===== config.mk =====
export PLATFORM = asap7
export DESIGN_NAME = updown_counter_mod_flat
export DESIGN_NICKNAME = d
export VERILOG_FILES = /design/src/rtl/updown_counter_mod_if.sv /design/src/rtl/updown_counter_mod.sv /design/src/flat_wrapper.sv
export SDC_FILE = /design/constraint.sdc
export NUM_CORES = 1
export LEC_CHECK = 0
export ABC_AREA = 0
export BUFFER_PORTS_ARGS = -buffer_cell BUFx2_ASAP7_75t_R
export CAP_MARGIN = 10
export CELL_PAD_IN_SITES_DETAIL_PLACEMENT = 1
export CELL_PAD_IN_SITES_GLOBAL_PLACEMENT = 1
export CORE_MARGIN = 1
export CORE_UTILIZATION = 38
export CORNER = TC
export DETAILED_ROUTE_END_ITERATION = 16
export GPL_TIMING_DRIVEN = 0
export HOLD_SLACK_MARGIN = 8.0
export PLACE_DENSITY_LB_ADDON = 0.05
export SYNTH_ARGS = -nofsm -noshare
export SYNTH_HDL_FRONTEND = slang
export SYNTH_SLANG_ARGS = --single-unit

===== constraint.sdc =====
# times in ps, capacitances in fF
create_clock -name clock -period 460 [get_ports clock]
set_input_delay 23 -clock clock [delete_from_list [all_inputs] [get_ports clock]]
set_output_delay 23 -clock clock [all_outputs]
set_load 2 [all_outputs]

===== src/rtl/updown_counter_mod_if.sv =====
// Command/status bundle for updown_counter_mod.
// master drives clear/set/load/load_value/cnt/up; slave returns counter/tc/wrap/load_err
// (plus tick when COUNTER_PRESCALE_EN is defined).
interface updown_counter_mod_if #(
   parameter int WIDTH = 4
);
   logic             clear;
   logic             set;
   logic             load;
   logic [WIDTH-1:0] load_value;
   logic             cnt;
   logic             up;
   logic [WIDTH-1:0] counter;
   logic             tc;
   logic             wrap;
   logic             load_err;
`ifdef COUNTER_PRESCALE_EN
   logic             tick;

   modport master (
      output clear, set, load, load_value, cnt, up,
      input  counter, tc, wrap, load_err, tick
   );
   modport slave (
      input  clear, set, load, load_value, cnt, up,
      output counter, tc, wrap, load_err, tick
   );
`else
   modport master (
      output clear, set, load, load_value, cnt, up,
      input  counter, tc, wrap, load_err
   );
   modport slave (
      input  clear, set, load, load_value, cnt, up,
      output counter, tc, wrap, load_err
   );
`endif
endinterface


===== src/rtl/updown_counter_mod.sv =====
// Modulo-N up/down counter: sync clear/set/load, wrap or saturate policy.
// Ports: clock, reset_n (async low), bus (slave modport of updown_counter_mod_if).
// Optional macro COUNTER_PRESCALE_EN adds PRESCALE divider and bus.tick output.
module updown_counter_mod #(
   parameter int          WIDTH    = 4,
   parameter int unsigned MODULUS  = 16,
   parameter bit          SATURATE = 1'b0
`ifdef COUNTER_PRESCALE_EN
   ,
   parameter int unsigned PRESCALE = 4
`endif
) (
   input logic                 clock,
   input logic                 reset_n,
   updown_counter_mod_if.slave bus
);
   localparam logic [WIDTH-1:0] MAX  = WIDTH'(MODULUS - 1);
   localparam logic [WIDTH-1:0] ZERO = '0;

   logic [WIDTH-1:0] counter_q, counter_d;
   logic             wrap_q, wrap_d;
   logic             err_q, err_d;
   logic             adv;
   logic             at_end;
   logic             in_range;

   // Range test done at 32 bits so MODULUS = 2^WIDTH is handled.
   assign in_range = 32'(bus.load_value) < MODULUS;

   // at_end: counter sits at the boundary for the current direction.
   assign at_end = bus.up ? (counter_q == MAX) : (counter_q == ZERO);

`ifdef COUNTER_PRESCALE_EN
   localparam int PW = (PRESCALE > 1) ? $clog2(PRESCALE) : 1;
   localparam logic [PW-1:0] PMAX = PW'(PRESCALE - 1);

   logic [PW-1:0] pre_q, pre_d;
   logic          tick_q;
   logic          pre_end;

   assign pre_end = (pre_q == PMAX);
   assign adv     = bus.cnt & pre_end;

   always_comb begin
      pre_d = pre_q;
      if (bus.clear | bus.set | bus.load) begin
         pre_d = '0;
      end else if (bus.cnt) begin
         pre_d = pre_end ? '0 : pre_q + 1'b1;
      end
   end

   // Tick marks a counter update; clear/set/load take priority over it.
   always_ff @(posedge clock or negedge reset_n) begin
      if (!reset_n) begin
         pre_q  <= '0;
         tick_q <= 1'b0;
      end else begin
         pre_q  <= pre_d;
         tick_q <= adv & ~(bus.clear | bus.set | bus.load);
      end
   end

   assign bus.tick = tick_q;
   assign bus.tc   = reset_n & bus.cnt & pre_end & at_end;
`else
   assign adv    = bus.cnt;
   assign bus.tc = reset_n & bus.cnt & at_end;
`endif

   always_comb begin
      counter_d = counter_q;
      wrap_d    = 1'b0;
      err_d     = 1'b0;
      priority case (1'b1)
         bus.clear: counter_d = MAX;
         bus.set:   counter_d = ZERO;
         bus.load: begin
            if (in_range) counter_d = bus.load_value;
            else          err_d     = 1'b1;
         end
         adv: begin
            if (bus.up) begin
               if (counter_q != MAX) begin
                  counter_d = counter_q + 1'b1;
               end else if (!SATURATE) begin
                  counter_d = ZERO;
                  wrap_d    = 1'b1;
               end
            end else begin
               if (counter_q != ZERO) begin
                  counter_d = counter_q - 1'b1;
               end else if (!SATURATE) begin
                  counter_d = MAX;
                  wrap_d    = 1'b1;
               end
            end
         end
         default: ;
      endcase
   end

   always_ff @(posedge clock or negedge reset_n) begin
      if (!reset_n) begin
         counter_q <= MAX;
         wrap_q    <= 1'b0;
         err_q     <= 1'b0;
      end else begin
         counter_q <= counter_d;
         wrap_q    <= wrap_d;
         err_q     <= err_d;
      end
   end

   assign bus.counter  = counter_q;
   assign bus.wrap     = wrap_q;
   assign bus.load_err = err_q;
endmodule


===== src/flat_wrapper.sv =====
// flat-port wrapper written by rule: the top's interface ports become plain ports
module updown_counter_mod_flat 
#(
   parameter int          WIDTH    = 4,
   parameter int unsigned MODULUS  = 16,
   parameter bit          SATURATE = 1'b0

)
  (clock, reset_n, bus_clear, bus_set, bus_load, bus_load_value, bus_cnt, bus_up, bus_counter, bus_tc, bus_wrap, bus_load_err);
  updown_counter_mod_if #(.WIDTH(WIDTH)) bus_i ();
  input logic clock;
  input logic reset_n;
  input wire logic [$bits(bus_i.clear)-1:0] bus_clear;
  input wire logic [$bits(bus_i.set)-1:0] bus_set;
  input wire logic [$bits(bus_i.load)-1:0] bus_load;
  input wire logic [$bits(bus_i.load_value)-1:0] bus_load_value;
  input wire logic [$bits(bus_i.cnt)-1:0] bus_cnt;
  input wire logic [$bits(bus_i.up)-1:0] bus_up;
  output wire logic [$bits(bus_i.counter)-1:0] bus_counter;
  output wire logic [$bits(bus_i.tc)-1:0] bus_tc;
  output wire logic [$bits(bus_i.wrap)-1:0] bus_wrap;
  output wire logic [$bits(bus_i.load_err)-1:0] bus_load_err;
  assign bus_i.clear = bus_clear;
  assign bus_i.set = bus_set;
  assign bus_i.load = bus_load;
  assign bus_i.load_value = bus_load_value;
  assign bus_i.cnt = bus_cnt;
  assign bus_i.up = bus_up;
  assign bus_counter = bus_i.counter;
  assign bus_tc = bus_i.tc;
  assign bus_wrap = bus_i.wrap;
  assign bus_load_err = bus_i.load_err;
  updown_counter_mod #(.WIDTH(WIDTH), .MODULUS(MODULUS), .SATURATE(SATURATE)) u_core (.clock(clock), .reset_n(reset_n), .bus(bus_i));
endmodule

==> metrics.md, run 1 <==
| Metric | Value |
|---|---|
| Final setup skew | 1.542 ps |
| Post-DRT Antenna Nets | 0 |
| Worst Hold Margin | about 14 ps |
| Count of endpoints failing hold in the final timing report | 0 |
| Global Route M4 Usage | 3.070% |
| Yosys warnings | 1 |
| Final max-slew violation count | 0 |
| Number of H-tree branching levels | 1 |
| Worst EP arrival | 254 ps |
| Final routed wire length divided by cell count | ~1.3 um |
| DR vias/cell | roughly 5.2 |
| Area share of the largest cell type after synthesis | 29.75% |
| DIE AREA | approximately 37 um2 |
| CTS tree | done |
| Worst reg2reg path endpoint | u_core.bus.counter[3] |
| Clock latency on the worst-skew pair | 36 ps |
| Post-detailed-placement half-perimeter wirelength | 122.3 um |
| Crit path time final | 277.3 ps |
| Total number of vias | 568 |
| Synth cell count leaders | AO21x1_ASAP7_75t_R, INVx1_ASAP7_75t_R, AND2x2_ASAP7_75t_R, DFFASRHQNx1_ASAP7_75t_R |
| Antenna diode instance count | 0 |
| Detailed Route Iter0 Violations | 12 |
| Horiz. Die Dim | 6.094 um |
| CP Launch Type | flop |
| HP Class | in2async |
| Launching point of the worst reg2reg path | u_core.bus.counter[1] |
| Mean Syn Cell Area | 0.1138 um2 |
| Overall die height | 6.094 um |
| Async set-or-reset flop fraction in the synthesized netlist | 100.0% |
| Setup TNS Final | 0 ps |
| Slew at the pin closest to its max-slew limit | ~64 ps |
| Number of top-level pins | 18 |
| Initial Util | 41.62% |
| M3 Resource Use GR | 10.79% |
| Overall routing resource usage | 5.422% |
| Most congested layer reported by global routing | M3 |
| Slack of the worst reg-to-reg path | 234 ps |
| Number of global-route vias before repair | 587 |
| Dominant cells by area after synthesis | DFFASRHQNx1_ASAP7_75t_R, AO21x1_ASAP7_75t_R, AND2x2_ASAP7_75t_R |
| Number of buffers inserted during clock tree synthesis | 3 |
| Post-CTS Setup Repair Bufs | 0 |
| Clock transition time at the flip-flop clock pins of the worst setup and hold paths | approximately 12 ps |
| Total clock sinks | 5 |
| Power per unit of standard cell area | 4778 nW/um2 |
| Finished Core Util | 58.57% |
| Maximum achievable frequency | 3606 MHz |
| LEAKAGE | 6.461 nW |
| Root Buffer | BUFx2_ASAP7_75t_R |
| Core region area | 15.31 um2 |
| Sequential share of the synthesized area | 29.75% |
| Run status | finished, final reports clean |
| Instance count of the mapped netlist | 56 |
| Worst-path maximum fanout | 5 |
| Post-route design area | 8.967 um2 |
| Count leader, synth | AO21x1_ASAP7_75t_R |
| Site row count | 14 |
| Wire length of the first global-routing pass | 243 um |
| Fraction of layout cells with a size suffix above 1 | 52.44% |
| Total of buffers placed on input and output ports | 16 |
| Most frequently used flop master after synthesis | DFFASRHQNx1_ASAP7_75t_R |
| DRC | 0 |
| Area growth syn-to-layout | 40.74% |
| Tcrit/Tclk final | 60.29% |
| Total congestion overflow | 0 |
| Number of storage elements in the synthesis netlist | 5 |
| Worst Path Required | 437 ps |
| Standard cell area after detailed placement | 8.529 um2 |
| Global Route M2 Usage | between 10% and 20% |
| Setup violators final | 0 |
| Area of the mapped netlist | 6.371 um2 |
| Leading area contributor after synthesis | DFFASRHQNx1_ASAP7_75t_R |
| Unrepaired setup endpoints after global routing | false |
| Start-to-end type of the worst setup path | reg2out |
| Cells on worst reg2reg path | 5 |
| Number of distinct standard cells referenced by the synthesized netlist | 24 |
| Final estimated routing congestion in global placement | slightly below 0.5 |
| Layout Nets | 94 |
| Worst-case headroom to the max-slew limit | 79.91% |
| Maximum number of pins on one net before global-route repair | 8 |
| Category of the worst setup path capture point | output port |
| Worst-case clock buffer depth | 2 |
| First drt pass iteration count | 2 |
| Sum of routed wire length over all layers | 141 um |
| Max IR drop VDD | between 1 and 1.5 mV |
| Maximum capacitance violations | 0 |
[cells in the final DEF (no fill, tap or decap), types with 2 or more instances in the layout]
cell type / n
OA21x2_ASAP7_75t_R: 4
TIEHIx1_ASAP7_75t_R: 5
AOI21x1_ASAP7_75t_R: 2
NOR2x1_ASAP7_75t_R: 4
BUFx2_ASAP7_75t_R: 23
INVx3_ASAP7_75t_R: 2
AO21x1_ASAP7_75t_R: 9
AND3x1_ASAP7_75t_R: 2
AND2x2_ASAP7_75t_R: 5
INVx1_ASAP7_75t_R: 6
OR4x1_ASAP7_75t_R: 2
DFFASRHQNx1_ASAP7_75t_R: 5
OR3x1_ASAP7_75t_R: 2
[cell families (layout without fill, tap and decap cells)]
kind of cell	count (synthesis)	in the layout	synth area share (%)
xor+xnor	2	2	5.034
simple gates	20	20	29.06
other cells	2	6	1.373
buf+inv	11	33	9.840
flops	5	5	29.75
compound gates	16	16	24.94
[routing by layer]
metal  vias up  wire [um]
M1         231          -
M3          27         67
M5           0         11
M7           -          0
M2         301         48
M4           9         14
M6           0          0
[registers in the layout (all words and copies together), names as in the netlist]
signal and cells:
u_core.bus.wrap 1, u_core.bus.counter 4
[power breakdown]
group | internal [W] | switching, W | leakage (nW)
clock | 0.00000869 | 0.00000543 | 0.273
combinational | 0.00000800 | 0.00000723 | 5.30
sequential | 0.0000116 | 0.00000191 | 0.890
total | 0.0000283 | 0.0000146 | 6.46
[timing repair]
item | in CTS | in global routing
resized for setup | 0 | 0
hold buffers | 2 | 0
endpoints found under the hold margin | 5 | 0
setup endpoints to repair | 0 | 0
[metrics by stage]
step	worst slack, ps	power [W]	cells
after floorplan	242.8	0.00002384	60
after global placement	224.8	0.00002845	104
after detailed placement	222.8	0.00002865	104
after CTS	182.7	0.00004287	110
after global routing	175.5	0.00004417	110
final	182.7	0.00004284	110
[worst max path at each step]
stage                                startpoint                     to  slack, ps
after floorplan           u_core.bus.counter[1]  u_core.bus.counter[3]        243
after detailed placement  u_core.bus.counter[0]                 bus_tc        223
final                     u_core.bus.counter[0]                 bus_tc        183
after global routing      u_core.bus.counter[0]                 bus_tc        175
after global placement    u_core.bus.counter[1]                 bus_tc        225
after CTS                 u_core.bus.counter[0]                 bus_tc        183
[layout make-up]
class,count,area [um2]
tie,6,0.2624
inverter,10,0.5540
timing repair buffer,18,1.312
clock buffer,4,0.2916
tap,28,0.8165
sequential,5,1.895
fill,140,6.342
buffer,1,0.07290
multi-input combinational,38,3.762
[worst max-delay path, cell delays in order (launching register included)]
cell	delay, ps
DFFASRHQNx1_ASAP7_75t_R	83
OR4x2_ASAP7_75t_R	58
NOR2x1_ASAP7_75t_R	13
OA21x2_ASAP7_75t_R	23
AND2x2_ASAP7_75t_R	19
BUFx2_ASAP7_75t_R	20
No activity file was read; power rests on OpenSTA's default activity.
==> run 2: changes to the inputs <==
- ABC_AREA: 0 -> 1
- CORE_UTILIZATION: 38 -> 34
- clock period: 460 -> 230 ps (I/O delays scaled with it)
==> run 2 against run 1 <==
The flow now finishes with violations (setup timing). Power increased by 150%. Flip-flop and latch count stayed put. First-iteration DRC count decreased by 75%. Cell area rose by 32%. Non-clock buffer count grew 12. Synthesized cell count increased by 29%. Register-to-register slack lost 220 ps. Critical endpoint unchanged. Largest power group unchanged. Highest routed layer unchanged.
==> metrics.md, run 2 <==
| Metric | Value |
|---|---|
| Run status | finished, violations left (was finished, final reports clean) |
| Failing checks | setup timing |
| CTS tree | done (unchanged) |
| Stages on the worst setup path | 7 (was 5) |
| HP Class | in2async (unchanged) |
| Unrepaired setup endpoints after global routing | true (was false) |
| Fraction of layout cells with a size suffix above 1 | 48.62% (was 52.44%) |
| Number of storage elements in the synthesis netlist | 5 (unchanged) |
| Leading cell types in the layout, fill and taps excluded | BUFx2_ASAP7_75t_R, INVx1_ASAP7_75t_R, BUFx3_ASAP7_75t_R (was BUFx2_ASAP7_75t_R, AO21x1_ASAP7_75t_R, INVx1_ASAP7_75t_R) |
| CP Launch Type | flop (unchanged) |
| Yosys warnings | 1 (unchanged) |
| LEAKAGE | 9.310 nW (was 6.461 nW) |
| Sequential share of the synthesized area | 23.47% (was 29.75%) |
| CP top delay family | flip-flops (was simple AND/OR/NAND/NOR gates) |
| Critical path destination | bus_tc (unchanged) |
| Final estimated routing congestion in global placement | 0.4859 (was 0.4892) |
| DR vias/cell | 4.538 (was 5.164) |
| DRC | 0 (unchanged) |
| Library cell contributing the largest single delay on the critical path | DFFASRHQNx1_ASAP7_75t_R (unchanged) |
| Maximum number of pins on one net before global-route repair | 9 (was 8) |
| Launching point of the worst reg2reg path | u_core.bus.counter[0] (was u_core.bus.counter[1]) |
| Synth cell count leaders | INVx1_ASAP7_75t_R, AO21x1_ASAP7_75t_R, NAND2x1_ASAP7_75t_R, NOR2x1_ASAP7_75t_R, OAI21x1_ASAP7_75t_R (was AO21x1_ASAP7_75t_R, INVx1_ASAP7_75t_R, AND2x2_ASAP7_75t_R, DFFASRHQNx1_ASAP7_75t_R) |
| Category of the worst setup path capture point | output port (unchanged) |
| Core region area | 22.06 um2 (was 15.31 um2) |
| Final max-slew violation count | 0 (unchanged) |
| Antenna diode instance count | 0 (unchanged) |
| Crit path time final | 246.7 ps |
| Critical Path, Cell by Cell | NOR2x2 -> INVx2 -> NOR2x2 -> NOR2x1 -> AOI211x1 -> AND2x2 -> BUFx6f (was OR4x2 -> NOR2x1 -> OA21x2 -> AND2x2 -> BUFx2) |
| Count of endpoints failing hold in the final timing report | 0 (unchanged) |
| Tcrit/Tclk final | 107.3% |
| Setup TNS Final | -16.74 ps (was 0 ps) |
| Slew at the pin closest to its max-slew limit | 60.74 ps (was 64.30 ps) |
| Worst EP arrival | 235 ps (was 254 ps) |
| First drt pass iteration count | 2 (unchanged) |
| Initial Util | 36.61% (was 41.62%) |
| Cells on worst reg2reg path | 7 (was 5) |
| Seq. cell area | 1.895 um2 (unchanged) |
| Worst-case headroom to the max-slew limit | 81.02% (was 79.91%) |
| Slack of the worst reg-to-reg path | 9 ps (was 234 ps) |
| Leading area contributor after synthesis | DFFASRHQNx1_ASAP7_75t_R (unchanged) |
| Area growth syn-to-layout | 46.94% (was 40.74%) |
| Worst-path maximum fanout | 3 (was 5) |
| Power per unit of standard cell area | 8852 nW/um2 (was 4778 nW/um2) |
| Total of buffers placed on input and output ports | 16 (unchanged) |
| Instance count of the mapped netlist | 72 (was 56) |
| Mean Syn Cell Area | 0.1122 um2 (was 0.1138 um2) |
| Worst Path Required | 219 ps (was 437 ps) |
| Total clock sinks | 5 (unchanged) |
| Post-DRT Antenna Nets | 0 (unchanged) |
| Overall routing resource usage | 4.695% (was 5.422%) |
| Finished Core Util | 53.80% (was 58.57%) |
| Clock transition time at the flip-flop clock pins of the worst setup and hold paths | 12 ps (about the same) |
| Filler-free cell count of the finished design | 143 (was 110) |
| Max reg flops | 4 (unchanged) |
| Final setup skew | 1.632 ps (was 1.542 ps) |
| Site row count | 17 (was 14) |
| Maximum achievable frequency | 4053 MHz |
| Area used by multi-input combinational logic | 5.030 um2 (was 3.762 um2) |
| Sum of routed wire length over all layers | 163 um (was 141 um) |
| Placed insts | 126 (was 104) |
| Start-to-end type of the worst setup path | reg2out (unchanged) |
| Most frequently used flop master after synthesis | DFFASRHQNx1_ASAP7_75t_R (unchanged) |
| DIE AREA | 47.25 um2 (was 37.14 um2) |
| Layout Nets | 121 (was 94) |
| Number of fillers in the final layout | 181 (was 140) |
| Number of buffers and inverters on the critical path | 2 (was 1) |
| Detailed Route Iter0 Violations | 3 (was 12) |
| Setup violators final | 1 (was 0) |
| Number of H-tree branching levels | 1 (unchanged) |
| Horiz. Die Dim | 6.874 um (was 6.094 um) |
| Critical Path Most Common Cell | NOR2x2_ASAP7_75t_R |
| Final routed wire length divided by cell count | 1.140 um (was 1.282 um) |
| Number of distinct standard cells referenced by the synthesized netlist | 23 (was 24) |
| Area of the mapped netlist | 8.077 um2 (was 6.371 um2) |
| Number of top-level pins | 18 (unchanged) |
| Leading cell type in the layout, fill and taps excluded | BUFx2_ASAP7_75t_R (unchanged) |
| Total number of vias | 649 (was 568) |
| Area share of the largest cell type after synthesis | 23.47% (was 29.75%) |
| Total congestion overflow | 0 (unchanged) |
| Standard cell area after detailed placement | 10.41 um2 (was 8.529 um2) |
| Worst reg2reg path endpoint | u_core.bus.counter[1] (was u_core.bus.counter[3]) |
| Async set-or-reset flop fraction in the synthesized netlist | 100.0% (unchanged) |
| Post-route design area | 11.87 um2 (was 8.967 um2) |
| Worst Hold Margin | 21.01 ps (was 13.68 ps) |
| Worst-case clock buffer depth | 2 (unchanged) |
| Crit path launch | u_core.bus.counter[0] (unchanged) |
| Wire length of the first global-routing pass | 283 um (was 243 um) |
| Overall die height | 6.874 um (was 6.094 um) |
| Clock latency on the worst-skew pair | 36 ps (about the same) |
| Number of buffers inserted during clock tree synthesis | 3 (unchanged) |
| Max IR drop VDD | 2.946 mV (was 1.038 mV) |
| Post-detailed-placement half-perimeter wirelength | 125.1 um (was 122.3 um) |
| Dominant cells by area after synthesis | DFFASRHQNx1_ASAP7_75t_R, OAI21x1_ASAP7_75t_R, AO21x1_ASAP7_75t_R (was DFFASRHQNx1_ASAP7_75t_R, AO21x1_ASAP7_75t_R, AND2x2_ASAP7_75t_R) |
| Number of global-route vias before repair | 721 (was 587) |
| Final critical-path setup slack | -16.74 ps (was 182.7 ps) |
| Maximum capacitance violations | 0 (unchanged) |
| Root Buffer | BUFx2_ASAP7_75t_R (unchanged) |
| Count leader, synth | INVx1_ASAP7_75t_R (was AO21x1_ASAP7_75t_R) |
| Maximum cell stage delay along the critical path | 80 ps (was 83 ps) |
[run 2: cell count changes after synthesis, sizes merged, moves of 3 or more]
cell   before  now
NAND2       1   10
NOR2        4   11
INV        10   16
OAI21       0    6
OR4         3    0
[run 2: worst min-delay path by stage]
stage	cells past startpoint	to
after floorplan	0	u_core.bus.counter[0]
after detailed placement	1	u_core.bus.wrap
final	4	u_core.bus.wrap
after CTS	4	u_core.bus.wrap
after global routing	4	u_core.bus.counter[1]
after global placement	1	u_core.bus.wrap
[run 2: what timing repair did]
| action | 4_1_cts | 5_1_grt |
|---|---|---|
| setup endpoints to repair | 1 | 1 |
| setup buffers | 8 | 2 |
| gates resized for setup | 1 | 1 |
| gates cloned | 0 | 0 |
| endpoints found under the hold margin | 5 | 0 |
| pin swaps | 4 | 2 |
| hold buffers | 3 | 0 |
[run 2: report_power, final]
part           internal [W]  leakage [nW]  switching [W]
Clock             0.0000174         0.273      0.0000108
Combinational     0.0000237          8.15      0.0000257
Sequential        0.0000235         0.890     0.00000399
[run 2: per-stage QoR]
stage / power, W / setup slack [ps]
2_1_floorplan: 0.00005874 / 19.97
3_3_place_gp: 0.00006893 / -6.993
3_5_place_dp: 0.00006914 / -7.134
4_1_cts: 0.0001039 / -17.00
5_1_grt: 0.0001093 / -27.97
6_report: 0.0001051 / -16.74
[run 2: final cells by class]
type	instances	share of cell area [%]
Multi-Input combinational cell	47	42.38
Timing Repair Buffer	29	19.66
Sequential cell	5	15.97
Tap cell	34	8.354
Inverter	16	7.125
Clock buffer	4	2.457
Tie cell	6	2.211
Buffer	2	1.843
[run 2: routing by layer]
metal  vias to the layer above  global-route usage [%]  wire length [um]
M5                           0                   1.751                 9
M3                          21                   10.15                84
M1                         282                       -                 -
M2                         331                   7.988                59
M6                           0                       0                 0
M7                           -                       0                 0
M4                          15                   2.916                10
[run 2: cells by family (layout without fill, tap and decap cells)]
group | after synthesis | after routing | synth area share [%]
buf+inv | 18 | 51 | 13.18
simple gates | 28 | 28 | 36.28
flops | 5 | 5 | 23.47
other cells | 2 | 6 | 1.083
compound gates | 18 | 18 | 23.83
xor+xnor | 1 | 1 | 2.166
[run 2: worst min-delay path, cell delays in order]
cell and delay [ps]:
BUFx2_ASAP7_75t_R 14, BUFx2_ASAP7_75t_R 16, BUFx2_ASAP7_75t_R 17, BUFx2_ASAP7_75t_R 26
==> run 3: changes to the inputs <==
- SETUP_SLACK_MARGIN: unset -> 30.0
==> run 3 against run 2 <==
The flow still finishes with violations (setup timing). Wire length grew 7.4%. Final cell count is the same. Combinational power grew 2%. Cell area grew 1.2%. Flip-flop and latch count is the same. Largest power group unchanged.
==> metrics.md, run 3 (synthesized netlist as in run 2, its figures left out) <==
| Metric | Value |
|---|---|
| Run status | finished, violations left (unchanged) |
| Failing checks | setup timing (unchanged) |
| Worst-case headroom to the max-slew limit | 80.87% (was 81.02%) |
| Clock transition time at the flip-flop clock pins of the worst setup and hold paths | 13 ps (was 12 ps) |
| Sum of routed wire length over all layers | 175 um (was 163 um) |
| Number of buffers and inverters on the critical path | 2 (unchanged) |
| Horiz. Die Dim | 6.874 um (unchanged) |
| Wire length of the first global-routing pass | 295 um (was 283 um) |
| Final setup skew | 1.411 ps (was 1.632 ps) |
| CTS tree | done (unchanged) |
| Start-to-end type of the worst setup path | reg2out (unchanged) |
| Crit path launch | u_core.bus.counter[0] (unchanged) |
| M3 routed wirelength | 90 um (was 84 um) |
| Root Buffer | BUFx2_ASAP7_75t_R (unchanged) |
| Unrepaired setup endpoints after global routing | true (unchanged) |
| LEAKAGE | 9.606 nW (was 9.310 nW) |
| Number of top-level pins | 18 (unchanged) |
| Fraction of layout cells with a size suffix above 1 | 49.54% (was 48.62%) |
| Worst-path maximum fanout | 3 (unchanged) |
| Post-DRT Antenna Nets | 0 (unchanged) |
| Power per unit of standard cell area | 8854 nW/um2 (was 8852 nW/um2) |
| HP Class | in2async (unchanged) |
| CP top delay family | flip-flops (unchanged) |
| Routed length on M2 | 64 um (was 59 um) |
| Number of fillers in the final layout | 192 (was 181) |
| Maximum capacitance violations | 0 (unchanged) |
| Core region area | 22.06 um2 (unchanged) |
| Category of the worst setup path capture point | output port (unchanged) |
| Worst Path Required | 219 ps (about the same) |
| Total clock sinks | 5 (unchanged) |
| Site row count | 17 (unchanged) |
| Final critical-path setup slack | -17.73 ps (was -16.74 ps) |
| Total number of vias | 676 (was 649) |
| Initial Util | 36.61% (unchanged) |
| Number of global-route vias before repair | 733 (was 721) |
| Maximum cell stage delay along the critical path | 80 ps (about the same) |
| Final estimated routing congestion in global placement | 0.4869 (was 0.4859) |
| Max IR drop VDD | 2.922 mV (was 2.946 mV) |
| Worst EP arrival | 236 ps (was 235 ps) |
| DR vias/cell | 4.727 (was 4.538) |
| Leading cell type in the layout, fill and taps excluded | BUFx2_ASAP7_75t_R (unchanged) |
| DRC | 0 (unchanged) |
| Critical Path Most Common Cell | NAND2x2_ASAP7_75t_R (was NOR2x2_ASAP7_75t_R) |
| Total congestion overflow | 0 (unchanged) |
| DIE AREA | 47.25 um2 (unchanged) |
| Clock latency on the worst-skew pair | 36 ps (about the same) |
| Library cell contributing the largest single delay on the critical path | DFFASRHQNx1_ASAP7_75t_R (unchanged) |
| Max reg flops | 4 (unchanged) |
| Overall die height | 6.874 um (unchanged) |
| Wire length on M4 | 11 um (was 10 um) |
| First drt pass iteration count | 1 (was 2) |
| Maximum number of pins on one net before global-route repair | 9 (unchanged) |
| Tcrit/Tclk final | 107.7% (was 107.3%) |
| Worst-case clock buffer depth | 2 (unchanged) |
| Final routed wire length divided by cell count | 1.224 um (was 1.140 um) |
| Number of buffers inserted during clock tree synthesis | 3 (unchanged) |
| Slew at the pin closest to its max-slew limit | 61.21 ps (was 60.74 ps) |
| Layout Nets | 121 (unchanged) |
| Detailed Route Iter0 Violations | 0 (was 3) |
| Setup violators final | 1 (unchanged) |
| Antenna diode instance count | 0 (unchanged) |
| Maximum achievable frequency | 4037 MHz (was 4053 MHz) |
| Post-detailed-placement half-perimeter wirelength | 128.7 um (was 125.1 um) |
| Crit path time final | 247.7 ps (was 246.7 ps) |
| Count of endpoints failing hold in the final timing report | 0 (unchanged) |
| Overall routing resource usage | 4.875% (was 4.695%) |
| CP Launch Type | flop (unchanged) |
| Number of H-tree branching levels | 1 (unchanged) |
| Finished Core Util | 54.46% (was 53.80%) |
| Total of buffers placed on input and output ports | 16 (unchanged) |
| Critical Path, Cell by Cell | NAND2x2 -> INVx4 -> NAND2x2 -> AOI211x1 -> AND2x2 -> BUFx6f (was NOR2x2 -> INVx2 -> NOR2x2 -> NOR2x1 -> AOI211x1 -> AND2x2 -> BUFx6f) |
| Leading cell types in the layout, fill and taps excluded | BUFx2_ASAP7_75t_R, INVx1_ASAP7_75t_R, BUFx3_ASAP7_75t_R (unchanged) |
| Launching point of the worst reg2reg path | u_core.bus.counter[0] (unchanged) |
| Setup TNS Final | -17.73 ps (was -16.74 ps) |
| Area growth syn-to-layout | 48.74% (was 46.94%) |
| Final max-slew violation count | 0 (unchanged) |
## run 3: power breakdown
part | switching (W) | total [W] | internal, W | leakage [nW]
Clock | 0.0000108 | 0.0000282 | 0.0000174 | 0.273
Combinational | 0.0000266 | 0.0000506 | 0.0000241 | 8.44
Sequential | 0.00000402 | 0.0000275 | 0.0000235 | 0.890
## run 3: area by class of cell
class	count	area, um2	area share (%)
plain buffers	2	0.2187	1.820
clock buffers	4	0.2916	2.427
multi-input cells	47	5.088	42.35
well taps	34	0.9914	8.252
flip-flops and latches	5	1.895	15.78
inverters	16	0.8456	7.039
repair buffers	29	2.420	20.15
tie cells	6	0.2624	2.184
## run 3: stage by stage
step | instances | area [um2] | total power (W) | hold WS, ps | worst slack, ps
floorplan | 76 | 8.252 | 0.00005877 | -15.17 | 21.73
global placement | 126 | 10.41 | 0.00006910 | 10.37 | -9.455
detailed placement | 126 | 10.41 | 0.00006927 | 10.24 | -10.24
CTS | 141 | 11.63 | 0.0001039 | 18.74 | -19.39
global route | 143 | 12.01 | 0.0001105 | 21.33 | -28.62
finish | 143 | 12.01 | 0.0001064 | 20.44 | -17.73
## run 3: path summary, 6_finish.rpt
kind                       depth (start not counted)                     to  slack (ps)
setup reg to reg                                   7  u_core.bus.counter[2]           9
setup / recovery                                   6                 bus_tc         -18
max in group asynchronous                          4  u_core.bus.counter[2]         179
hold / removal                                     4        u_core.bus.wrap          20
min in group clock                                 3  u_core.bus.counter[0]          22
hold reg to reg                                    3  u_core.bus.counter[2]          89
## run 3: what timing repair did
item                                    CTS  global route
pin swaps                                 5             7
endpoints found under the hold margin     5             0
setup buffers                             8             2
gates resized for setup                   1             5
hold buffers                              3             0
endpoints found under the setup margin    5             5
## run 3: tightest hold or removal path, stage by stage
cell and delay, ps:
BUFx2_ASAP7_75t_R 14, BUFx2_ASAP7_75t_R 16, BUFx2_ASAP7_75t_R 17, BUFx2_ASAP7_75t_R 26
## run 3: per-layer routing
metal / vias up / GRT usage, % / part of all wire [%]
M6: 0 / 0 / 0
M1: 282 / - / -
M5: 0 / 2.014 / 5.1
M2: 354 / 8.986 / 37
M3: 29 / 10.15 / 51
M7: - / 0 / 0
M4: 11 / 2.573 / 6.3
